## src/rtl/lsu_pkg.sv

```systemverilog
`default_nettype none
// ---------------------------------------------------------------------------
// lsu_pkg - shared LSU encodings, lane and fault helpers.   Rev 1.0
// ---------------------------------------------------------------------------
package lsu_pkg;

  localparam logic [2:0] F3_B  = 3'b000;
  localparam logic [2:0] F3_H  = 3'b001;
  localparam logic [2:0] F3_W  = 3'b010;
  localparam logic [2:0] F3_D  = 3'b011;
  localparam logic [2:0] F3_BU = 3'b100;
  localparam logic [2:0] F3_HU = 3'b101;
  localparam logic [2:0] F3_WU = 3'b110;

  localparam logic [1:0] RS_ALU = 2'b00;
  localparam logic [1:0] RS_MEM = 2'b01;
  localparam logic [1:0] RS_PC4 = 2'b10;

  typedef enum logic [1:0] {
    IDLE = 2'd0,
    REQ  = 2'd1,
    WAIT = 2'd2
  } lsu_state_t;

  // funct3[1:0] encodes the access size for both loads and stores.
  function automatic logic lsu_fault(input logic       rd,
                                     input logic       wr,
                                     input logic [2:0] f3,
                                     input logic [2:0] off);
    logic misal;
    logic illegal;
    misal   = ((f3[1:0] == 2'b01) & off[0])
            | ((f3[1:0] == 2'b10) & (|off[1:0]))
            | ((f3[1:0] == 2'b11) & (|off));
    illegal = (rd & (f3 == 3'b111)) | (wr & f3[2]);
    return (rd | wr) & (misal | illegal);
  endfunction

  function automatic logic [7:0] lane_be(input logic [1:0] size,
                                         input logic [2:0] off);
    logic [7:0] be;
    case (size)
      2'b00:   be = 8'h01 << off;
      2'b01:   be = 8'h03 << off;
      2'b10:   be = 8'h0F << off;
      default: be = 8'hFF;
    endcase
    return be;
  endfunction

endpackage
`default_nettype wire

```

## src/rtl/load_extend.sv

```systemverilog
`default_nettype none
// ---------------------------------------------------------------------------
// load_extend - selects the addressed bytes of a doubleword and extends.  Rev 1.0
// ---------------------------------------------------------------------------
module load_extend
  import lsu_pkg::*;
(
  input  logic [63:0] rdata,
  input  logic [2:0]  offset,
  input  logic [2:0]  funct3,
  output logic [63:0] ext
);

  logic [63:0] shifted;

  always_comb begin
    shifted = rdata >> {offset, 3'b000};
    case (funct3)
      F3_B:    ext = {{56{shifted[7]}},  shifted[7:0]};
      F3_H:    ext = {{48{shifted[15]}}, shifted[15:0]};
      F3_W:    ext = {{32{shifted[31]}}, shifted[31:0]};
      F3_BU:   ext = {56'd0, shifted[7:0]};
      F3_HU:   ext = {48'd0, shifted[15:0]};
      F3_WU:   ext = {32'd0, shifted[31:0]};
      default: ext = shifted;
    endcase
  end

endmodule
`default_nettype wire

```

## src/rtl/mem_stage.sv

```systemverilog
`default_nettype none
// ---------------------------------------------------------------------------
// mem_stage - RV64I memory stage: EX/MEM register, LSU handshake, load align.
// Rev 1.0
// ---------------------------------------------------------------------------
module mem_stage
  import lsu_pkg::*;
#(
  parameter int XLEN = 64
) (
  input  logic            clk,
  input  logic            rst_n,
  input  logic [XLEN-1:0] ALUResult_E,
  input  logic [XLEN-1:0] WriteData_E,
  input  logic [XLEN-1:0] PCPlus4_E,
  input  logic [4:0]      Rd_E,
  input  logic            RegWrite_E,
  input  logic            MemRead_E,
  input  logic            MemWrite_E,
  input  logic [1:0]      ResultSrc_E,
  input  logic [2:0]      funct3_E,
  output logic [XLEN-1:0] ALUResult_M,
  output logic [XLEN-1:0] PCPlus4_M,
  output logic [4:0]      Rd_M,
  output logic            RegWrite_M,
  output logic [1:0]      ResultSrc_M,
  output logic [XLEN-1:0] ReadData_M,
  output logic            LsuFault_M,
  output logic            Stall_M,
  output logic            dmem_req,
  output logic            dmem_we,
  output logic [XLEN-1:0] dmem_addr,
  output logic [XLEN-1:0] dmem_wdata,
  output logic [7:0]      dmem_be,
  input  logic            dmem_gnt,
  input  logic            dmem_rvalid,
  input  logic [XLEN-1:0] dmem_rdata
);

  logic [XLEN-1:0] alu_result_q, alu_result_d;
  logic [XLEN-1:0] write_data_q, write_data_d;
  logic [XLEN-1:0] pc_plus4_q,   pc_plus4_d;
  logic [4:0]      rd_q,         rd_d;
  logic            reg_write_q,  reg_write_d;
  logic            mem_read_q,   mem_read_d;
  logic            mem_write_q,  mem_write_d;
  logic [1:0]      result_src_q, result_src_d;
  logic [2:0]      funct3_q,     funct3_d;
  lsu_state_t      state_q,      state_d;
  logic            done_q,       done_d;
  logic [XLEN-1:0] rdata_q,      rdata_d;

  logic memop_m;
  logic fault_m;
  logic fault_ex;
  logic stall_m;
  logic load_en;

  always_comb begin
    memop_m  = mem_read_q | mem_write_q;
    fault_m  = lsu_fault(mem_read_q, mem_write_q, funct3_q, alu_result_q[2:0]);
    fault_ex = lsu_fault(MemRead_E, MemWrite_E, funct3_E, ALUResult_E[2:0]);
    stall_m  = memop_m & ~fault_m & ~done_q;
    load_en  = ~stall_m;
  end

  always_ff @(posedge clk) begin
    if (!rst_n) begin
      alu_result_q <= '0;
      write_data_q <= '0;
      pc_plus4_q   <= '0;
      rd_q         <= '0;
      reg_write_q  <= 1'b0;
      mem_read_q   <= 1'b0;
      mem_write_q  <= 1'b0;
      result_src_q <= '0;
      funct3_q     <= '0;
      state_q      <= IDLE;
      done_q       <= 1'b0;
      rdata_q      <= '0;
    end else begin
      alu_result_q <= alu_result_d;
      write_data_q <= write_data_d;
      pc_plus4_q   <= pc_plus4_d;
      rd_q         <= rd_d;
      reg_write_q  <= reg_write_d;
      mem_read_q   <= mem_read_d;
      mem_write_q  <= mem_write_d;
      result_src_q <= result_src_d;
      funct3_q     <= funct3_d;
      state_q      <= state_d;
      done_q       <= done_d;
      rdata_q      <= rdata_d;
    end
  end

  // The request is launched by the same edge that loads the op, so it is
  // visible at M together with the op itself.
  always_comb begin
    alu_result_d = alu_result_q;
    write_data_d = write_data_q;
    pc_plus4_d   = pc_plus4_q;
    rd_d         = rd_q;
    reg_write_d  = reg_write_q;
    mem_read_d   = mem_read_q;
    mem_write_d  = mem_write_q;
    result_src_d = result_src_q;
    funct3_d     = funct3_q;
    state_d      = state_q;
    done_d       = done_q;
    rdata_d      = rdata_q;

    if (load_en) begin
      alu_result_d = ALUResult_E;
      write_data_d = WriteData_E;
      pc_plus4_d   = PCPlus4_E;
      rd_d         = Rd_E;
      reg_write_d  = RegWrite_E;
      mem_read_d   = MemRead_E;
      mem_write_d  = MemWrite_E;
      result_src_d = ResultSrc_E;
      funct3_d     = funct3_E;
      done_d       = 1'b0;
    end

    case (state_q)
      IDLE: begin
        if (load_en && (MemRead_E || MemWrite_E) && !fault_ex) begin
          state_d = REQ;
        end
      end
      REQ: begin
        if (dmem_gnt) begin
          if (mem_write_q) begin
            state_d = IDLE;
            done_d  = 1'b1;
          end else begin
            state_d = WAIT;
          end
        end
      end
      WAIT: begin
        if (dmem_rvalid) begin
          rdata_d = dmem_rdata;
          state_d = IDLE;
          done_d  = 1'b1;
        end
      end
      default: state_d = IDLE;
    endcase
  end

  always_comb begin
    Stall_M     = stall_m;
    LsuFault_M  = fault_m;
    RegWrite_M  = reg_write_q & ~fault_m;
    ALUResult_M = alu_result_q;
    PCPlus4_M   = pc_plus4_q;
    Rd_M        = rd_q;
    ResultSrc_M = result_src_q;
    dmem_req    = (state_q == REQ);
    dmem_we     = mem_write_q;
    dmem_addr   = {alu_result_q[XLEN-1:3], 3'b000};
    dmem_be     = lane_be(funct3_q[1:0], alu_result_q[2:0]);
    dmem_wdata  = write_data_q << {alu_result_q[2:0], 3'b000};
  end

  load_extend u_load_extend (
    .rdata  (rdata_q),
    .offset (alu_result_q[2:0]),
    .funct3 (funct3_q),
    .ext    (ReadData_M)
  );

endmodule
`default_nettype wire

```

## config.mk

```make
export PLATFORM = ihp-sg13g2
export DESIGN_NAME = mem_stage
export DESIGN_NICKNAME = d
export VERILOG_FILES = /design/src/rtl/lsu_pkg.sv /design/src/rtl/load_extend.sv /design/src/rtl/mem_stage.sv
export SDC_FILE = /design/constraint.sdc
export NUM_CORES = 1
export LEC_CHECK = 0
export ABC_CLOCK_PERIOD_IN_PS = 1400
export BUFFER_PORTS_ARGS = -buffer_cell sg13g2_buf_1
export CORE_ASPECT_RATIO = 1.25
export CORE_MARGIN = 18
export CORE_UTILIZATION = 53
export DETAILED_ROUTE_END_ITERATION = 8
export HOLD_SLACK_MARGIN = 0.03
export MAX_ROUTING_LAYER = Metal4
export PLACE_DENSITY = 0.86
export RECOVER_POWER = 100
export SLEW_MARGIN = 25
export SYNTH_ARGS = -nofsm -noshare
export SYNTH_HDL_FRONTEND = slang
export SYNTH_SLANG_ARGS = --single-unit
```

## constraint.sdc

```tcl
create_clock -name clk -period 1.4 [get_ports clk]
set_input_delay 0.21 -clock clk [delete_from_list [all_inputs] [get_ports clk]]
set_output_delay 0.21 -clock clk [all_outputs]
set_load 0.01 [all_outputs]
```

Yosys cells after proc, flatten, opt, wreduce, memory -nomap -nowiden:

Cells that the tools add are included.

* register bits after elaboration: 272
* latch bits: 0
* memory bits (writable): 0
* bits in read-only memories: 0
* input port bits: 273
* output and inout port bits: 340
* memories: 0

* add/subtract/negate cells: 0
* $mul: 0
* divide/modulo/power cells: 0
* $lt $le $gt $ge: 0
* eq/ne operators: 18
* shifts and indexed selects: 5
* muxes and demuxes: 12
* bitwise gates (word level): 28
* reduce and logical (&&, ||, !) cells: 13

Operator list (count)
* case mux 64 bit (6 select lines): 1
* << shifter 64 x 6 -> 64 bit: 1
* >> shifter 64 x 6 -> 64 bit: 1
* case mux 8 bit (3 select lines): 1
* bitwise AND 1 bit: 15
* equality test 3 bit (second input constant): 5
* equality test 2 bit (second input constant): 5
* bitwise OR 1 bit: 10
* 2-to-1 mux 2 bit: 4
* << shifter 1 x 3 -> 8 bit (first input constant): 1
* << shifter 2 x 3 -> 8 bit (first input constant): 1
* << shifter 4 x 3 -> 8 bit (first input constant): 1
* equality test 2 x 1 -> 1 bit (second input constant): 3
* case mux 2 bit (3 select lines): 1
* OR reduction 3 bit: 2
* logical NOT 2 bit: 2
* 2-to-1 mux 1 bit: 4
* inequality test 2 bit (second input constant): 2
* OR reduction 2 bit: 2
* equality test 3 x 1 -> 1 bit (second input constant): 1
* equality test 3 x 2 -> 1 bit (second input constant): 1
* logical NOT 3 bit: 1
* inverter 1 bit: 3
* AND reduction 3 bit: 1
* other kinds (6): 7

Depth between registers and ports, before layout:

Gate-level depths: netlist of the first run.

* depth after elaboration: 14
* mapped depth: 11
* depth with buffers taken out: 5

Hierarchy:

From an unflattened synthesis of the first run, not the netlist that was laid out.

* cell total of the unflattened synthesis: 1833
* area total of the unflattened synthesis: 32356.6 sq um

By module, submodules not included
* mem_stage: times used 1, cells each 1547, area an instance 28721.2 sq um, sequential area each 13325.0 sq um
* load_extend: times used 1, cells each 286, area an instance 3635.5 sq um, sequential area each 0.0 sq um

Worst setup path after synthesis of the first run:

Ideal clock, no wire load.

* kind: register to output
* start: register alu_result_q[0], in the netlist ALUResult_M[0]
* end: output ReadData_M[0]
* data arrival time: 1.147 ns
* data required time: 1.190 ns
* path slack: 0.043 ns
* cell stages (with the launch flop): 7
* path through: dfrbpq_1 > buf_8 > buf_4 > buf_4 > buf_4 > mux4_1 > mux2_1

* longest elaborated chain between the ends: 2

RTL lines
* start: declaration: line mem_stage.sv:40 `logic [XLEN-1:0] alu_result_q, alu_result_d;`
* start signal: assignment: line mem_stage.sv:82 `alu_result_q <= alu_result_d;`
* >> shifter 64 x 6 -> 64 bit: line load_extend.sv:17 `shifted = rdata >> {offset, 3'b000};`
* case mux 64 bit (6 select lines): line load_extend.sv:18 `case (funct3)`
* end: declaration: line mem_stage.sv:27 `output logic [XLEN-1:0] ReadData_M,`

Every way passes these cells.

Final worst setup path of the first run:

* start: register alu_result_q[0], in the netlist ALUResult_M[0]
* end: register alu_result_q[55], in the netlist ALUResult_M[55]

* longest elaborated chain between the ends: 9

RTL lines
* OR reduction 2 bit: line lsu_pkg.sv:33 `| ((f3[1:0] == 2'b10) & (|off[1:0]))`
* bitwise AND 1 bit: line lsu_pkg.sv:33
* bitwise OR 1 bit: line lsu_pkg.sv:33
* bitwise OR 1 bit *: line lsu_pkg.sv:34 `| ((f3[1:0] == 2'b11) & (|off));`
* bitwise OR 1 bit *: line lsu_pkg.sv:36 `return (rd | wr) & (misal | illegal);`
* bitwise AND 1 bit *: line lsu_pkg.sv:36
* inverter 1 bit *: line mem_stage.sv:63 `stall_m = memop_m & ~fault_m & ~done_q;`
* bitwise AND 1 bit * (2 in series): line mem_stage.sv:63

Mark *: on every way between the ends. The rest lies on a longest branch, timed or not.
A chain may end at the register's enable or synchronous reset.

==> run_results.csv, run 1 <==
group,metric,value,unit
route,postRouteAntennaNets,0,
setup_path,timing.critical_path.buf_inv,9,
worst_hold_path,hold-path-endpoint,"ALUResult_M[63]",
setup_path,reg2reg_from,"ALUResult_M[0]",
setup_path,crit_chain,"buf_8, buf_8, buf_8, nor3_2, nand2b_2, nand4_1, buf_4, buf_8, buf_16, buf_16, buf_16, buf_16, o21ai_1",
yosys,synth.mux.area_fraction,0.128,
global_routing,grt_usage,0.239,
setup_path,worst_setup_path_end_kind,"flip-flop",
worst_hold_path,worstHoldPathCells,3,
place,dp_slack,-0.114,ns
route,wl_per_cell,42.6,microns
global_routing,grt_max_degree,9,
worst_hold_path,worstHoldStart,"ALUResult_E[63]",
worst_hold_path,hold_path_class,"primary input to flip-flop",
yosys,synth_xor_xnor_area_share,0.000471,
cts,insertion_delay,0.32,ns
yosys,synth_seq_cells,272,
finish,n_antenna_cell,0,
global_routing,grt_pass1_wl,151,mm
outcome,status,"finished with violations",
route,metal4_wirelength,21.1,mm
finish,n_fill_cell,1880,
global_routing,grt_overflow,0,
setup_path,critPathMaxFanout,8,
cts,h-tree-depth,3,
floorplanning,coreArea,57700,sq um
yosys,ys_types,34,
finish,design_area,45700,sq um
sta,min_period,1.95,ns
outcome,violations,"setup timing",
power,peakVddDrop,11.2,mV
setup_path,arrival,2.07,ns
cts,cts.sink_count,272,
setup_path,ff2ff_path_depth,13,
route,vias,21300,
floorplanning,ios,613,
floorplanning,tap_cells,0,
setup_path,r2r-end,"ALUResult_M[55]",
cts,numCtsBuffers,43,
floorplanning,initial_utilization,0.534,
finish,final_nets,3256,
sta,clock.fmax,512,MHz
floorplanning,design.die.area,76900,sq um
power,p_leak,1280,nW
sta,fin_crit_sh,1.39,
sta,hold_ws,0.0613,ns
floorplanning,die_w,252,microns
route,route.final.wire_length,127,mm
sta,drv_slew,0,
run,cap_violations,0,
yosys,synth_compound_area_frac,0.130,
setup_path,cp-start-kind,"flip-flop",
place,place_congestion,0.855,
setup_path,worstPathRequired,1.52,ns
sta,worst_pin_slew,0.320,ns
yosys,syn_area,30800,sq um
setup_path,slowest_delay,0.24,ns
cts,root_buffer,"buf_8",
power,powerDensity,635,nW/um^2
yosys,avgSynthCellArea,16.6,sq um
setup_path,crit_start,"ALUResult_M[0]",
sta,drv_fanout,0,
finish,synthToLayoutAreaGrowth,48.3,%
route,metal2_length,56.2,mm
sta,setup_viol,345,
sta,rsz0062_at_grt,"yes",
global_routing,antenna_found_initial,0,
place,port_buffers,609,
cts,cts_tree,"done",
global_routing,first_global_vias,18200,
finish,drive_gt1_frac,0.182,
yosys,synth_comb_area_leader,"simple AND/OR/NAND/NOR gates",
place,hpwl,77.5,mm
route,vias_per_cell,7.12,
route,drc_errors,0,
yosys,yosys.area_share.simple,0.184,
place,placed_cell_area,37100,sq um
finish,instances_no_fill,2987,
sta,hold_violations,0,
setup_path,cp_slowest_cell,"o21ai_1",
cts,clk_pin_slew,0.03,ns
setup_path,path_delay_family,"buffers and inverters",
setup_path,critPathKind,"flip-flop to flip-flop",
yosys,synth_seq_area_share,0.432,
yosys,synth_top_flop_cell,"dfrbpq_1",
sta,setup_tns,-108.11,ns
floorplanning,dieHeight,306,microns
cts,clockBufferDepth,3,
floorplanning,row_count,71,
setup_path,rrSetupSlack,-0.55,ns
yosys,syn_inst,1854,
route,wl_metal3,50.0,mm
route,dr.first_iter.drc_count,2924,
place,dp.cells,2831,
yosys,yosysWarnings,1,
route,dr.pass1.iters,5,
sta,timing.final.ws_setup,-0.552,ns
sta,fin_skew,0.0114,ns
sta,slew_headroom,0.872,
-- power breakdown --
| group | internal [mW] | switching [mW] | total, mW |
|---|---|---|---|
| logic | 5.23 | 4.25 | 9.49 |
| clock network | 4.61 | 2.61 | 7.22 |
| registers | 11.6 | 0.685 | 12.3 |
| total | 21.5 | 7.54 | 29.0 |
-- registers in the layout, indices dropped and copies added (netlist names), 2 cells and up --
name / flops
ALUResult_M: 64
PCPlus4_M: 64
rdata_q: 64
write_data_q: 64
Rd_M: 5
funct3_q: 3
ResultSrc_M: 2
state_q: 2
-- Yosys cell counts (37+ instances only) --
cell type	number	area, sq um
a21oi_1	58	526
nor2_1	41	298
nand2_1	273	1980
a22oi_1	46	499
buf_1	165	1200
buf_2	45	408
o21ai_1	281	2550
mux4_1	37	1410
dfrbpq_1	272	13300
mux2_1	140	2540
nand3_1	214	1940
and2_1	109	989
buf_4	38	552
-- area by class of cell --
class,count,area [sq um],share of cell area
timing repair buffer,1102,14300,0.312
multi-input combinational,1280,14000,0.306
sequential,272,13300,0.292
clock buffer,49,2030,0.0443
tie,275,2000,0.0437
inverter,9,94.3,0.00206
-- cell families after synthesis --
logic type      Yosys count
compound gates          418
simple gates            684
buf+inv                 300
other cells               2
flops                   272
xor+xnor                  1
mux                     177
-- timing repair --
action,CTS,global route
setup buffers,56,54
cloned,0,0
endpoints found under the setup margin,236,345
hold endpoints to repair,22,3
hold buffers,22,3
pin swaps,74,274
resized for setup,364,342
-- routing by layer --
metal / track usage / part of all wire
Metal3: 0.248 / 0.39
Metal2: 0.442 / 0.44
Metal4: 0.0244 / 0.17
Metal5: - / 0
-- worst min-delay path, cell delays in order --
cell and delay [ns]:
buf_1 0.06, nand3_1 0.04, o21ai_1 0.04
-- cells in the final DEF (no fill, tap or decap), drive strengths merged --
cell,netlist,layout
nor3,4,4
a21oi,58,58
mux4,37,37
buf,291,1126
and3,1,1
tiehi,1,272
a22oi,46,46
nor2b,11,11
inv,9,9
tielo,1,3
nand3b,3,3
nand2,274,274
a221oi,2,2
nand2b,12,12
dfrbpq,272,272
nand3,214,214
o21ai,281,281
nor2,41,41
mux2,140,140
xor2,1,1
a21o,31,31
dlygate4sd3,0,25
or2,14,14
and2,109,109
nand4,1,1
-- worst max path at each step --
stage,to,cells past startpoint
floorplan,ReadData_M[0],6
global placement,ReadData_M[49],8
detailed placement,dmem_wdata[57],9
CTS,ReadData_M[43],8
global route,ALUResult_M[55],13
finish,ALUResult_M[55],13
-- per-stage QoR --
| step | total power [mW] | utilization |
|---|---|---|
| final | 29.0 | 0.792 |
| after global routing | 29.5 | 0.792 |
| after CTS | 25.6 | 0.729 |
| after detailed placement | 17.4 | 0.644 |
| after global placement | 17.2 | 0.643 |
| after floorplan | 16.0 | - |
(Power assumes the default switching activity.)
==> run 2: changes to the inputs <==
--- a/config.mk
+++ b/config.mk
@@ -8,13 +8,13 @@
 export ABC_CLOCK_PERIOD_IN_PS = 1400
 export BUFFER_PORTS_ARGS = -buffer_cell sg13g2_buf_1
 export CORE_ASPECT_RATIO = 1.25
-export CORE_MARGIN = 18
 export CORE_UTILIZATION = 53
 export DETAILED_ROUTE_END_ITERATION = 8
 export HOLD_SLACK_MARGIN = 0.03
 export MAX_ROUTING_LAYER = Metal4
 export PLACE_DENSITY = 0.86
 export RECOVER_POWER = 100
+export SETUP_SLACK_MARGIN = 0.4
 export SLEW_MARGIN = 25
 export SYNTH_ARGS = -nofsm -noshare
 export SYNTH_HDL_FRONTEND = slang
==> run_results.csv, run 2 (synthesized netlist as in run 1, its figures left out) <==
group,metric,value,unit
power,switching_share,0.263,
outcome,violations,"setup timing",
route,postRouteAntennaNets,0,
setup_path,r2r-end,"Rd_M[2]",
global_routing,use_metal2,0.422,
place,dp.cells,2804,
setup_path,critPathMaxFanout,8,
floorplanning,coreArea,56900,sq um
sta,setup_viol,344,
power,power.clock.fraction,0.250,
route,wl_per_cell,44.0,microns
setup_path,worst_setup_path_end_kind,"output port",
setup_path,reg2reg_from,"ALUResult_M[0]",
power,powerDensity,641,nW/um^2
global_routing,metal4_usage,0.0209,
sta,fin_skew,0.0122,ns
sta,rsz0062_at_grt,"yes",
floorplanning,initial_utilization,0.542,
floorplanning,dieHeight,305,microns
global_routing,first_global_vias,17800,
sta,fin_crit_sh,1.32,
floorplanning,row_count,70,
power,p_switching,7.73,mW
global_routing,grt_overflow,0,
route,route.final.wire_length,131,mm
power,combPwrFrac,0.331,
worst_hold_path,hold_path_class,"primary input to flip-flop",
cts,cts.sink_count,272,
power,peakVddDrop,10.6,mV
finish,final_common_cell,"buf_1",
sta,min_period,1.84,ns
finish,drive_gt1_frac,0.177,
power,pwr-share-seq,0.419,
cts,cts_tree,"done",
global_routing,antenna_found_initial,0,
setup_path,ff2ff_path_depth,12,
setup_path,worstPathRequired,1.19,ns
floorplanning,tap_cells,0,
sta,timing.final.ws_setup,-0.441,ns
sta,clock.fmax,543,MHz
floorplanning,ios,613,
sta,hold_violations,0,
setup_path,crit_start,"ALUResult_M[2]",
route,drc_errors,0,
route,vias,21700,
sta,drv_slew,0,
finish,instances_no_fill,2980,
outcome,status,"finished with violations",
cts,numCtsBuffers,43,
setup_path,arrival,1.63,ns
power,p_leak,1260,nW
finish,fin_util,0.806,
sta,hold_ws,0.0664,ns
place,hpwl,76.4,mm
route,dr.first_iter.drc_count,3439,
place,dp_slack,-0.115,ns
route,vias_per_cell,7.30,
worst_hold_path,hold-path-endpoint,"ALUResult_M[63]",
global_routing,grt_max_degree,9,
finish,synthToLayoutAreaGrowth,48.8,%
cts,h-tree-depth,3,
finish,layout_common_cells,"buf_1, o21ai_1, tiehi, dfrbpq_1, nand2_1",
finish,n_antenna_cell,0,
route,dr.pass1.iters,6,
cts,clk_pin_slew,0.03,ns
setup_path,critPathKind,"flip-flop to output port",
sta,drv_fanout,0,
setup_path,cp-start-kind,"flip-flop",
cts,insertion_delay,0.32,ns
finish,final_nets,3249,
global_routing,grt_usage,0.230,
cts,root_buffer,"buf_8",
worst_hold_path,worstHoldPathCells,3,
setup_path,rrSetupSlack,-0.39,ns
power,internal_power,21.7,mW
sta,slew_headroom,0.872,
global_routing,gr-usage-metal3,0.244,
worst_hold_path,worstHoldStart,"ALUResult_E[63]",
global_routing,grt_pass1_wl,145,mm
place,port_buffers,609,
global_routing,grt_busiest_layer,"Metal2",
sta,worst_pin_slew,0.321,ns
floorplanning,design.die.area,76400,sq um
cts,clockBufferDepth,3,
floorplanning,die_w,251,microns
place,place_congestion,0.834,
run,cap_violations,0,
run 2: area by class of cell:
class	instances	area, sq um
Tie cell	275	2000
Clock buffer	49	2030
Sequential cell	272	13300
Timing Repair Buffer	1095	14500
Fill cell	1680	11000
Multi-Input combinational cell	1280	13900
Inverter	9	87.1
run 2: worst max path at each step:
| stage | end | slack [ns] |
|---|---|---|
| floorplan | ReadData_M[21] | 0.11 |
| global placement | ReadData_M[26] | -0.002 |
| detailed placement | PCPlus4_M[21] | -0.12 |
| CTS | ReadData_M[11] | -0.31 |
| global route | ReadData_M[37] | -0.53 |
| finish | ReadData_M[58] | -0.44 |
run 2: per-stage QoR:
step	instance area, sq um	total power [mW]	setup TNS, ns
floorplan	33300	16.2	0
global placement	36900	17.0	-0.00161
detailed placement	36900	17.2	-1.32
CTS	40100	24.5	-32.93
global route	45900	29.9	-99.35
finish	45900	29.4	-67.94
run 2: repair_timing:
item                                    CTS  global route
hold endpoints to repair                 21             4
pin swaps                                23           207
hold buffers                             21             4
setup buffers                            18            84
gates resized for setup                 185           553
endpoints found under the setup margin  413           413
run 2: power groups by stage:
stage | Combinational, mW | Sequential, mW | Clock, mW
after floorplan | 4.10 | 12.1 | 0
after global placement | 4.80 | 12.2 | 0
after detailed placement | 4.96 | 12.2 | 0
after CTS | 5.30 | 12.2 | 7.01
after global routing | 10.0 | 12.3 | 7.52
final | 9.74 | 12.3 | 7.34
run 2: critical path, stage by stage (launching register included):
cell      delay (ns)
dfrbpq_2        0.24
buf_2           0.12
nor2b_1         0.15
a22oi_1         0.12
a21o_2          0.19
nand3_1         0.07
buf_4           0.13
buf_4           0.11
a21o_1          0.08
buf_2           0.09
run 2: routing by layer:
metal   share of wire  wire (microns)  up-vias
Metal1              -               -     8580
Metal2           0.43           56300    10300
Metal3           0.39           51300     2832
Metal4           0.18           23700        0
Metal5              0               0        -
==> run 3: changes to the inputs <==
--- a/config.mk
+++ b/config.mk
@@ -14,6 +14,7 @@
 export MAX_ROUTING_LAYER = Metal4
 export PLACE_DENSITY = 0.86
 export RECOVER_POWER = 100
+export REMOVE_ABC_BUFFERS = 1
 export SETUP_SLACK_MARGIN = 0.4
 export SLEW_MARGIN = 25
 export SYNTH_ARGS = -nofsm -noshare
==> run_results.csv, run 3 (synthesized netlist as in run 1, its figures left out) <==
group,metric,value,unit
outcome,status,"finished with violations",
outcome,violations,"setup timing",
floorplanning,dieHeight,305,microns
setup_path,worstPathRequired,1.19,ns
cts,cts.sink_count,272,
worst_hold_path,hold_path_class,"primary input to flip-flop",
floorplanning,tap_cells,0,
route,wl_per_cell,42.2,microns
global_routing,grt_max_degree,9,
floorplanning,die_w,251,microns
place,dp.cells,2817,
floorplanning,coreArea,56900,sq um
sta,hold_ws,0.0569,ns
route,routed.top_layer,"Metal4",
cts,root_buffer,"buf_8",
sta,setup_tns,-99.66,ns
floorplanning,initial_utilization,0.542,
finish,drive_gt1_frac,0.175,
sta,worst_pin_slew,0.252,ns
finish,final_nets,3245,
power,pwr-share-seq,0.427,
sta,drv_slew,0,
sta,slew_headroom,0.900,
route,metal2_length,53.5,mm
sta,hold_violations,0,
cts,clockBufferDepth,3,
route,wl_metal3,51.1,mm
finish,n_fill_cell,1777,
cts,h-tree-depth,3,
sta,clock.fmax,527,MHz
sta,setup_viol,354,
setup_path,critPathKind,"flip-flop to output port",
finish,multiInputGateArea,13900,sq um
place,dp_slack,-0.111,ns
power,power.clock.fraction,0.252,
worst_hold_path,worstHoldStart,"WriteData_E[37]",
setup_path,worst_setup_path_end_kind,"output port",
finish,design_area,45400,sq um
setup_path,arrival,1.69,ns
cts,clk_pin_slew,0.03,ns
place,place_congestion,0.883,
power,power,28.7,mW
power,p_leak,1250,nW
global_routing,grt_overflow,0,
global_routing,grt_pass1_wl,159,mm
route,metal4_wirelength,21.0,mm
place,port_buffers,609,
power,peakVddDrop,12.7,mV
sta,fin_skew,0.0112,ns
route,dr.pass1.iters,6,
power,switching_share,0.259,
route,route.final.wire_length,126,mm
place,placed_cell_area,37400,sq um
sta,timing.final.ws_setup,-0.496,ns
floorplanning,ios,613,
finish,layout_common_cells,"buf_1, o21ai_1, tiehi, dfrbpq_1, nand2_1",
floorplanning,design.die.area,76400,sq um
power,p_switching,7.45,mW
cts,numCtsBuffers,43,
sta,rsz0062_at_grt,"yes",
global_routing,antenna_found_initial,0,
finish,instances_no_fill,2976,
finish,seq_area,13300,sq um
sta,drv_fanout,0,
sta,min_period,1.90,ns
sta,fin_crit_sh,1.35,
setup_path,critPathMaxFanout,8,
place,hpwl,74.7,mm
global_routing,first_global_vias,18900,
setup_path,crit_start,"ALUResult_M[1]",
route,vias,21500,
setup_path,reg2reg_from,"ALUResult_M[0]",
finish,final_common_cell,"buf_1",
power,combPwrFrac,0.321,
finish,fin_util,0.799,
route,dr.first_iter.drc_count,2879,
floorplanning,row_count,70,
cts,cts_tree,"done",
cts,insertion_delay,0.32,ns
finish,n_antenna_cell,0,
setup_path,cp-start-kind,"flip-flop",
finish,synthToLayoutAreaGrowth,47.4,%
power,internal_power,21.3,mW
route,vias_per_cell,7.22,
run,cap_violations,0,
global_routing,grt_usage,0.255,
route,drc_errors,0,
route,postRouteAntennaNets,0,
power,powerDensity,633,nW/um^2
==> run 3: power by group through the flow <==
| stage | Sequential, mW | Clock (mW) | Combinational [mW] |
|---|---|---|---|
| floorplan | 11.5 | 0 | 1.39 |
| global placement | 12.2 | 0 | 5.20 |
| detailed placement | 12.2 | 0 | 5.35 |
| CTS | 12.1 | 7.05 | 7.12 |
| global route | 12.3 | 7.46 | 9.54 |
| finish | 12.3 | 7.24 | 9.24 |
==> run 3: cell type report <==
type,instances,area share
clock buffers,49,0.0446
inverters,9,0.00252
flip-flops and latches,272,0.293
multi-input cells,1280,0.307
repair buffers,1091,0.309
tie cells,275,0.0439
==> run 3: critical path, stage by stage, from the launching register on <==
cell	delay (ns)
dfrbpq_2	0.24
buf_4	0.14
nor2b_2	0.16
a22oi_1	0.15
a21o_2	0.17
buf_2	0.09
and2_2	0.13
buf_8	0.11
o21ai_1	0.06
buf_2	0.12
==> run 3: timing repair <==
action	4_1_cts	5_1_grt
hold endpoints to repair	0	2
setup buffers	60	48
resized for setup	440	166
hold buffers	0	2
pin swaps	94	156
endpoints found under the setup margin	396	408
==> run 3: final timing paths <==
check	to	slack (ns)	cells past startpoint
min	write_data_q[37]	0.06	3
max reg2reg	PCPlus4_M[41]	-0.39	13
max	ReadData_M[22]	-0.50	9
min reg2reg	PCPlus4_M[46]	0.30	2
==> run 3: per-layer routing <==
metal / vias up / track usage
Metal5: - / -
Metal4: 0 / 0.0403
Metal3: 2671 / 0.269
Metal2: 10300 / 0.452
Metal1: 8564 / -
